<file path="config.mk">
export PLATFORM = ihp-sg13g2
export DESIGN_NAME = instr_fetch_unit_flat
export DESIGN_NICKNAME = d
export VERILOG_FILES = /design/src/rtl/instr_fetch_unit_if.sv /design/src/rtl/instr_fetch_unit.sv /design/src/flat_wrapper.sv
export SDC_FILE = /design/constraint.sdc
export NUM_CORES = 1
export LEC_CHECK = 0
export BUFFER_PORTS_ARGS = -buffer_cell sg13g2_buf_2
export CAP_MARGIN = 20
export CORE_MARGIN = 20
export CORE_UTILIZATION = 55
export CTS_CLUSTER_SIZE = 7
export DETAILED_ROUTE_END_ITERATION = 16
export PLACE_DENSITY = 0.81
export SLEW_MARGIN = 10
export SYNTH_ARGS = -nofsm -noshare
export SYNTH_HDL_FRONTEND = slang
export SYNTH_SLANG_ARGS = --single-unit
</file>
<file path="constraint.sdc">
create_clock -name clk -period 2.9 [get_ports clk]
set_input_delay 0 -clock clk [delete_from_list [all_inputs] [get_ports clk]]
set_output_delay 0 -clock clk [all_outputs]
set_load 0.02 [all_outputs]
</file>
<file path="src/rtl/instr_fetch_unit_if.sv">
// Fetch-stage bus bundle: instruction memory request/ack on one side,
// decoded instruction valid/ready plus redirect controls on the other.
interface instr_fetch_unit_if;
  logic        imem_req;
  logic [31:0] imem_addr;
  logic        imem_ack;
  logic [31:0] imem_rdata;
  logic        instr_valid;
  logic        instr_ready;
  logic [31:0] instr;
  logic [5:0]  opcode;
  logic [5:0]  funct;
  logic [4:0]  rs;
  logic [4:0]  rt;
  logic [4:0]  rd;
  logic [15:0] imm16;
  logic [31:0] pc;
  logic [31:0] pc_plus4;
  logic        branch_taken;
  logic        jump;
  logic        flush;
  logic [31:0] flush_pc;
  logic        misalign;

  modport master (
    output imem_req, imem_addr,
    input  imem_ack, imem_rdata,
    output instr_valid,
    input  instr_ready,
    output instr, opcode, funct, rs, rt, rd, imm16,
    output pc, pc_plus4,
    input  branch_taken, jump, flush, flush_pc,
    output misalign
  );

  modport slave (
    input  imem_req, imem_addr,
    output imem_ack, imem_rdata,
    input  instr_valid,
    output instr_ready,
    input  instr, opcode, funct, rs, rt, rd, imm16,
    input  pc, pc_plus4,
    output branch_taken, jump, flush, flush_pc,
    input  misalign
  );
endinterface

</file>
<file path="src/rtl/instr_fetch_unit.sv">
// MIPS instruction fetch stage: PC, imem req/ack fetch, next-PC
// selection for branch/jump/flush, and kill of stale in-flight fetches.
module instr_fetch_unit #(
  parameter logic [31:0] RESET_PC = 32'h0000_0000
) (
  input logic           clk,
  input logic           rst,
  instr_fetch_unit_if.master bus
);

  typedef enum logic [1:0] {
    IDLE,
    REQ,
    KILL,
    VALID
  } state_e;

  state_e      state_q, state_d;
  logic [31:0] addr_q, addr_d;
  logic [31:0] tgt_q, tgt_d;
  logic [31:0] instr_q, instr_d;
  logic [31:0] pc_q, pc_d;
  logic        mis_q, mis_d;

  logic [31:0] pc_plus4;
  logic [31:0] br_off;
  logic [31:0] jmp_pc;
  logic [31:0] flush_al;
  logic [31:0] seq_pc;
  logic        ack;
  logic        handoff;

  assign pc_plus4 = pc_q + 32'd4;
  assign br_off   = {{14{instr_q[15]}}, instr_q[15:0], 2'b00};
  assign jmp_pc   = {pc_plus4[31:28], instr_q[25:0], 2'b00};
  assign flush_al = {bus.flush_pc[31:2], 2'b00};
  assign ack      = bus.imem_req & bus.imem_ack;
  assign handoff  = (state_q == VALID) & bus.instr_ready;

  always_comb begin
    seq_pc = pc_plus4;
    unique case (1'b1)
      bus.jump:                      seq_pc = jmp_pc;
      !bus.jump && bus.branch_taken: seq_pc = pc_plus4 + br_off;
      !bus.jump && !bus.branch_taken: seq_pc = pc_plus4;
    endcase
  end

  always_comb begin
    state_d = state_q;
    addr_d  = addr_q;
    tgt_d   = tgt_q;
    instr_d = instr_q;
    pc_d    = pc_q;
    mis_d   = bus.flush & (bus.flush_pc[1:0] != 2'b00);
    if (bus.flush) begin
      // An issued request must still complete; park in KILL until acked.
      unique case (state_q)
        IDLE, VALID: begin
          state_d = REQ;
          addr_d  = flush_al;
        end
        REQ, KILL: begin
          if (ack) begin
            state_d = REQ;
            addr_d  = flush_al;
          end else begin
            state_d = KILL;
            tgt_d   = flush_al;
          end
        end
      endcase
    end else begin
      unique case (state_q)
        IDLE: state_d = REQ;
        REQ: begin
          if (ack) begin
            state_d = VALID;
            instr_d = bus.imem_rdata;
            pc_d    = addr_q;
          end
        end
        KILL: begin
          if (ack) begin
            state_d = REQ;
            addr_d  = tgt_q;
          end
        end
        VALID: begin
          if (handoff) begin
            state_d = REQ;
            addr_d  = seq_pc;
          end
        end
      endcase
    end
  end

  always_ff @(posedge clk) begin
    if (rst) begin
      state_q <= IDLE;
      addr_q  <= RESET_PC;
      tgt_q   <= RESET_PC;
      instr_q <= 32'h0;
      pc_q    <= RESET_PC;
      mis_q   <= 1'b0;
    end else begin
      state_q <= state_d;
      addr_q  <= addr_d;
      tgt_q   <= tgt_d;
      instr_q <= instr_d;
      pc_q    <= pc_d;
      mis_q   <= mis_d;
    end
  end

  assign bus.imem_req    = (state_q == REQ) || (state_q == KILL);
  assign bus.imem_addr   = addr_q;
  assign bus.instr_valid = (state_q == VALID);
  assign bus.instr       = instr_q;
  assign bus.opcode      = instr_q[31:26];
  assign bus.funct       = instr_q[5:0];
  assign bus.rs          = instr_q[25:21];
  assign bus.rt          = instr_q[20:16];
  assign bus.rd          = instr_q[15:11];
  assign bus.imm16       = instr_q[15:0];
  assign bus.pc          = pc_q;
  assign bus.pc_plus4    = pc_plus4;
  assign bus.misalign    = mis_q;

endmodule

</file>
<file path="src/flat_wrapper.sv">
// flat-port wrapper written by rule: the top's interface ports become plain ports
module instr_fetch_unit_flat 
#(
  parameter logic [31:0] RESET_PC = 32'h0000_0000
)
  (clk, rst, bus_imem_req, bus_imem_addr, bus_imem_ack, bus_imem_rdata, bus_instr_valid, bus_instr_ready, bus_instr, bus_opcode, bus_funct, bus_rs, bus_rt, bus_rd, bus_imm16, bus_pc, bus_pc_plus4, bus_branch_taken, bus_jump, bus_flush, bus_flush_pc, bus_misalign);
  instr_fetch_unit_if bus_i ();
  input logic clk;
  input logic rst;
  output wire logic [$bits(bus_i.imem_req)-1:0] bus_imem_req;
  output wire logic [$bits(bus_i.imem_addr)-1:0] bus_imem_addr;
  input wire logic [$bits(bus_i.imem_ack)-1:0] bus_imem_ack;
  input wire logic [$bits(bus_i.imem_rdata)-1:0] bus_imem_rdata;
  output wire logic [$bits(bus_i.instr_valid)-1:0] bus_instr_valid;
  input wire logic [$bits(bus_i.instr_ready)-1:0] bus_instr_ready;
  output wire logic [$bits(bus_i.instr)-1:0] bus_instr;
  output wire logic [$bits(bus_i.opcode)-1:0] bus_opcode;
  output wire logic [$bits(bus_i.funct)-1:0] bus_funct;
  output wire logic [$bits(bus_i.rs)-1:0] bus_rs;
  output wire logic [$bits(bus_i.rt)-1:0] bus_rt;
  output wire logic [$bits(bus_i.rd)-1:0] bus_rd;
  output wire logic [$bits(bus_i.imm16)-1:0] bus_imm16;
  output wire logic [$bits(bus_i.pc)-1:0] bus_pc;
  output wire logic [$bits(bus_i.pc_plus4)-1:0] bus_pc_plus4;
  input wire logic [$bits(bus_i.branch_taken)-1:0] bus_branch_taken;
  input wire logic [$bits(bus_i.jump)-1:0] bus_jump;
  input wire logic [$bits(bus_i.flush)-1:0] bus_flush;
  input wire logic [$bits(bus_i.flush_pc)-1:0] bus_flush_pc;
  output wire logic [$bits(bus_i.misalign)-1:0] bus_misalign;
  assign bus_imem_req = bus_i.imem_req;
  assign bus_imem_addr = bus_i.imem_addr;
  assign bus_i.imem_ack = bus_imem_ack;
  assign bus_i.imem_rdata = bus_imem_rdata;
  assign bus_instr_valid = bus_i.instr_valid;
  assign bus_i.instr_ready = bus_instr_ready;
  assign bus_instr = bus_i.instr;
  assign bus_opcode = bus_i.opcode;
  assign bus_funct = bus_i.funct;
  assign bus_rs = bus_i.rs;
  assign bus_rt = bus_i.rt;
  assign bus_rd = bus_i.rd;
  assign bus_imm16 = bus_i.imm16;
  assign bus_pc = bus_i.pc;
  assign bus_pc_plus4 = bus_i.pc_plus4;
  assign bus_i.branch_taken = bus_branch_taken;
  assign bus_i.jump = bus_jump;
  assign bus_i.flush = bus_flush;
  assign bus_i.flush_pc = bus_flush_pc;
  assign bus_misalign = bus_i.misalign;
  instr_fetch_unit #(.RESET_PC(RESET_PC)) u_core (.clk(clk), .rst(rst), .bus(bus_i));
endmodule
</file>
== Yosys cells after proc, flatten, opt, wreduce, memory -nomap -nowiden ==
Cells that the tools add are included.

* Flip-flop bits (word level): 129
* Input bits: 71
* Word-level logic and storage cells: 48

* Add/sub/neg operators: 2
* Equality and inequality tests: 7
* Muxes and demuxes: 14
* Bitwise operators: 5
* Reductions and logical operators: 14

{| class="wikitable"
|+ Operators by type and width
! operator !! number
|-
| $mux 32 || 4
|-
| $pmux 32 s2 || 2
|-
| $pmux 32 s3 || 1
|-
| $add 32x3->32 const B || 1
|-
| $add 32x32->32 || 1
|-
| $mux 2 || 5
|-
| $ne 3x2->1 const B || 3
|-
| $reduce_and 3->1 || 3
|-
| $pmux 2 s4 || 1
|-
| $eq 2x2->1 const B || 2
|-
| $pmux 2 s2 || 1
|-
| $reduce_and 4->1 || 1
|-
| $reduce_or 2->1 || 2
|-
| $and 1x1->1 || 3
|-
| $ne 3x1->1 const B || 1
|-
| $reduce_bool 3->1 || 1
|-
| $eq 2x1->1 const B || 1
|-
| $logic_and 1x1->1 || 2
|-
| $logic_not 1->1 || 2
|-
| $logic_not 2->1 || 1
|-
| $not 1->1 || 2
|-
| $reduce_bool 2->1 || 1
|-
| $logic_or 1x1->1 || 1
|}

== Longest topological paths before layout ==
* Word-level depth: 6
* Gate-level depth with buffers: 19

== Least setup slack after synthesis ==
Ideal clock, no wire load.

* Path type: register to register
* Start point: reg u_core.pc_q[3] (netlist: u_core.bus.pc[3])
* End point: reg u_core.addr_q[17] (netlist: u_core.bus.imem_addr[17])
* Setup time: 0.126 ns
* Arrival: 2.584 ns
* Data required time: 2.774 ns
* Setup slack: 0.189 ns
* Cell stages (with the launch flop): 20
* Path buffers: 4
* Period minus slack after synthesis: 2.711 ns
* Cells stage by stage: dfrbpq_1 -> buf_4 -> and4_1 -> buf_8 -> xnor2_1 -> nor2_1 -> nor4_1 -> a221oi_1 -> buf_2 -> a21oi_1 -> nor2_2 -> o21ai_1 -> a21oi_1 -> nor2_1 -> buf_4 -> mux2_1 -> nor3_1 -> nor3_1 -> or4_1 -> a21oi_1

* Longest elaborated chain between the ends: 6

{| class="wikitable"
|+ RTL lines
! item !! line !! RTL
|-
| start: declaration || instr_fetch_unit.sv:22 || <nowiki>logic [31:0] pc_q, pc_d;</nowiki>
|-
| start signal: assignment || instr_fetch_unit.sv:112 || <nowiki>pc_q <= pc_d;</nowiki>
|-
| $add 32x3->32 || instr_fetch_unit.sv:33 || <nowiki>assign pc_plus4 = pc_q + 32'd4;</nowiki>
|-
| net bus_pc_plus4[6] || flat_wrapper.sv:24 || <nowiki>output wire logic [$bits(bus_i.pc_plus4)-1:0] bus_pc_plus4;</nowiki>
|-
| $add 32x32->32 || instr_fetch_unit.sv:44 || <nowiki>!bus.jump && bus.branch_taken: seq_pc = pc_plus4 + br_off;</nowiki>
|-
| $pmux 32 s3 || instr_fetch_unit.sv:42 || <nowiki>unique case (1'b1)</nowiki>
|-
| $mux 32 || instr_fetch_unit.sv:90 || <nowiki>if (handoff) begin</nowiki>
|-
| $pmux 32 s2 || instr_fetch_unit.sv:74 || <nowiki>unique case (state_q)</nowiki>
|-
| $mux 32 || instr_fetch_unit.sv:56 || <nowiki>if (bus.flush) begin</nowiki>
|-
| end signal: assignment || instr_fetch_unit.sv:109 || <nowiki>addr_q <= addr_d;</nowiki>
|-
| end: declaration || instr_fetch_unit.sv:19 || <nowiki>logic [31:0] addr_q, addr_d;</nowiki>
|}

The timed path passes the listed nets, and every way through them passes these cells. The select of a mux whose other input is x is not followed.
A chain may end at the register's enable or synchronous reset.

== Worst setup path after layout ==
* Start point: reg u_core.pc_q[4] (netlist: u_core.bus.pc[4])
* End point: reg u_core.addr_q[31] (netlist: u_core.bus.imem_addr[31])

* Longest elaborated chain between the ends: 6

{| class="wikitable"
|+ RTL lines
! item !! line
|-
| $add 32x3->32 * || instr_fetch_unit.sv:33
|-
| $add 32x32->32 || instr_fetch_unit.sv:44
|-
| $pmux 32 s3 * || instr_fetch_unit.sv:42
|-
| $mux 32 * || instr_fetch_unit.sv:90
|-
| $pmux 32 s2 * || instr_fetch_unit.sv:74
|-
| $mux 32 * || instr_fetch_unit.sv:56
|}

Mark *: on every way between the ends. The rest lies on a longest branch, timed or not. The select of a mux whose other input is x is not followed.

==> flow_summary.json <==
{
  "clock_latency_ps": 370,
  "ir_worst_vdd_mv": 5.288,
  "drive_above_1_share_pct": 18.20,
  "remaining_drc_errors": 0,
  "tightest_slew_ps": 532.1,
  "grt_overflow": 0,
  "relSlewSlack_pct": 78.78,
  "die_x_um": 216.8,
  "cts_tree": "done",
  "vias": 11040,
  "syn_avg_cell_area_um2": 13.06,
  "syn-instance-count": 1316,
  "synth_area_leaders": "dfrbpq_1, nand2_1, a21oi_1",
  "cts.sinks": 129,
  "place.gp.congestion": 0.5858,
  "crit_type": "register to register",
  "leakage_nw": 645.9,
  "fin_crit_ps": 2762,
  "violations": "fanout limit",
  "antenna_cells_inserted": 0,
  "layout_common_cells": "nand2_1, buf_2, a21oi_1, buf_1, tiehi",
  "end_kind": "register",
  "syn-cell-area_um2": 17180,
  "crit_chain": "and4_2 > buf_2 > buf_1 > a21oi_1 > o21ai_1 > o21ai_1 > a221oi_1 > nor3_2 > o21ai_1 > and2_1 > a21oi_1 > o21ai_1 > mux2_1 > xnor2_1 > a221oi_1 > o21ai_1 > and2_1",
  "max_cap_viol_count": 0,
  "ant_nets": 0,
  "power_density_nw_per_um2": 236.7,
  "layout.nets": 1896,
  "die_h_um": 216.8,
  "hold_violations": 0,
  "skew_ps": 6.171,
  "min_path_type": "primary input to register",
  "grt_busiest_layer": "Metal2",
  "setup.worst_path.start_class": "register",
  "ff2ff_setup_slack_ps": 140,
  "tap_cells": 0,
  "synth.top_cell.area_share_pct": 36.78,
  "grt_util_metal4_pct": 0.4391,
  "grt_pass1_wl_um": 73720,
  "synth_cell_types": 39,
  "core_area_um2": 30630,
  "synth-seq-cells": 129,
  "drv_slew": 0,
  "dpl.hpwl_um": 37530,
  "hold_slack_ps": 83.43,
  "fin_util_pct": 74.77,
  "io_buffers": 244,
  "grt.total_usage_pct": 13.38,
  "synth-seq-area-share_pct": 36.78,
  "max_freq_mhz": 362.1,
  "clk_pin_slew_worst_paths_ps": 20,
  "vias_per_cell": 6.050,
  "final_common_cell": "nand2_1",
  "cts_buffers": 49,
  "clockRootBuffer": "buf_8",
  "layout_worst_path_cycle_share_pct": 95.23,
  "start_util_pct": 56.10,
  "path_common_cell": "o21ai_1",
  "cp_top_family": "compound AO/OA/AOI/OAI gates",
  "rows": 46,
  "cts_buffer_depth": 3,
  "yosys.area.top_type": "dfrbpq_1",
  "crit_path_top_delay_cell": "and4_2",
  "metal2_usage_pct": 32.66,
  "critPathBufInv": 2,
  "crit_required_ps": 3150,
  "rsz0062_at_grt": "yes",
  "grt_max_degree": 17,
  "drt_iter0_drc": 789,
  "grt_antenna_before_repair": 0,
  "syn2layout_area_growth_pct": 33.28,
  "cp_max_fo": 7,
  "finalSetupViolations": 0,
  "arrival_ps": 3010,
  "routed_wl_um": 48990,
  "slowest_delay_ps": 230,
  "dr.pass1.iters": 5,
  "grt_util_metal3_pct": 21.66,
  "status": "finished with violations",
  "wire_per_inst_um": 26.86,
  "ios": 245,
  "die_area_um2": 46980,
  "h-tree-depth": 5,
  "drv_fanout": 1,
  "yosysWarningCount": 1,
  "grt_pass1_vias": 10760
}
-- power breakdown --
group	switching [mW]	internal [mW]
combinational	0.328	0.216
sequential	0.0442	2.51
clock	0.689	1.63
total	1.06	4.36
-- per-layer routing --
| layer | part of all wire, % | wire length, um |
|---|---|---|
| Metal2 | 49 | 24200 |
| Metal3 | 45 | 22250 |
| Metal5 | 0.037 | 18 |
| Metal4 | 5.2 | 2530 |
-- synth_stat cells (all sizes together) --
master,n
nor2,76
a21oi,186
o21ai,103
nand2b,11
nand2,280
xnor2,33
and4,10
or2,10
buf,166
inv,49
and3,6
nand3,48
a221oi,30
nand4,15
and2,18
tiehi,1
dfrbpq,129
nor2b,13
nand3b,3
nor3,41
nor4,12
xor2,13
mux2,22
or4,5
a21o,13
or3,3
a22oi,20
-- final cells by class --
type	count	area, um2
multi-input cells	971	9139
flip-flops and latches	129	6325
repair buffers	496	4721
clock buffers	49	1504
fillers	1398	7728
clock inverters	1	5.443
inverters	49	272.2
tie cells	129	936.2
-- what timing repair did --
item | CTS | global route
resized for setup | 0 | 21
hold endpoints to repair | 100 | 0
setup endpoints to repair | 0 | 13
setup buffers | 0 | 26
hold buffers | 71 | 0
-- per-stage QoR --
| step | area [um2] | worst slack (ps) | instances | TNS (ps) | total power, mW |
|---|---|---|---|---|---|
| 2_1_floorplan | 18110 | 189.3 | 1444 | 0 | 2.854 |
| 3_3_place_gp | 19950 | 200.2 | 1677 | 0 | 3.030 |
| 3_5_place_dp | 19950 | 65.19 | 1677 | 0 | 3.040 |
| 4_1_cts | 22620 | 46.75 | 1798 | 0 | 5.407 |
| 5_1_grt | 22900 | -30.19 | 1824 | -71.96 | 5.563 |
| 6_report | 22900 | 138.5 | 1824 | 0 | 5.421 |
-- cell families after synthesis --
logic type / Yosys count / share of synthesized area (%)
AOI/OAI and AO/OA: 352 / 20.02
xor gates and xnor gates: 46 / 3.886
buffers and inverters: 215 / 10.33
DFF: 129 / 36.78
muxes: 22 / 2.334
other: 1 / 0.04224
and+or+nand+nor: 551 / 26.62
-- worst paths after layout --
kind | from | to | cells past startpoint
min reg2reg | u_core.tgt_q[22] | u_core.tgt_q[22] | 2
min | bus_jump | u_core.bus.imem_addr[27] | 5
max | u_core.bus.pc[4] | u_core.bus.imem_addr[31] | 17
max reg2reg | u_core.bus.pc[4] | u_core.bus.imem_addr[31] | 17
-- worst min-delay path, stage by stage --
cell	delay [ps]
buf_2	130
a21oi_1	60
nand3_1	60
a21oi_1	40
a221oi_1	100
-- registers in the layout, indices dropped and copies added, names as in the netlist --
signal                flops
u_core.bus.imem_addr     32
u_core.bus.instr         32
u_core.bus.pc            32
u_core.tgt_q             30
u_core.state_q            2
u_core.bus.misalign       1
Note: power is estimated with default switching activity, not from simulation.
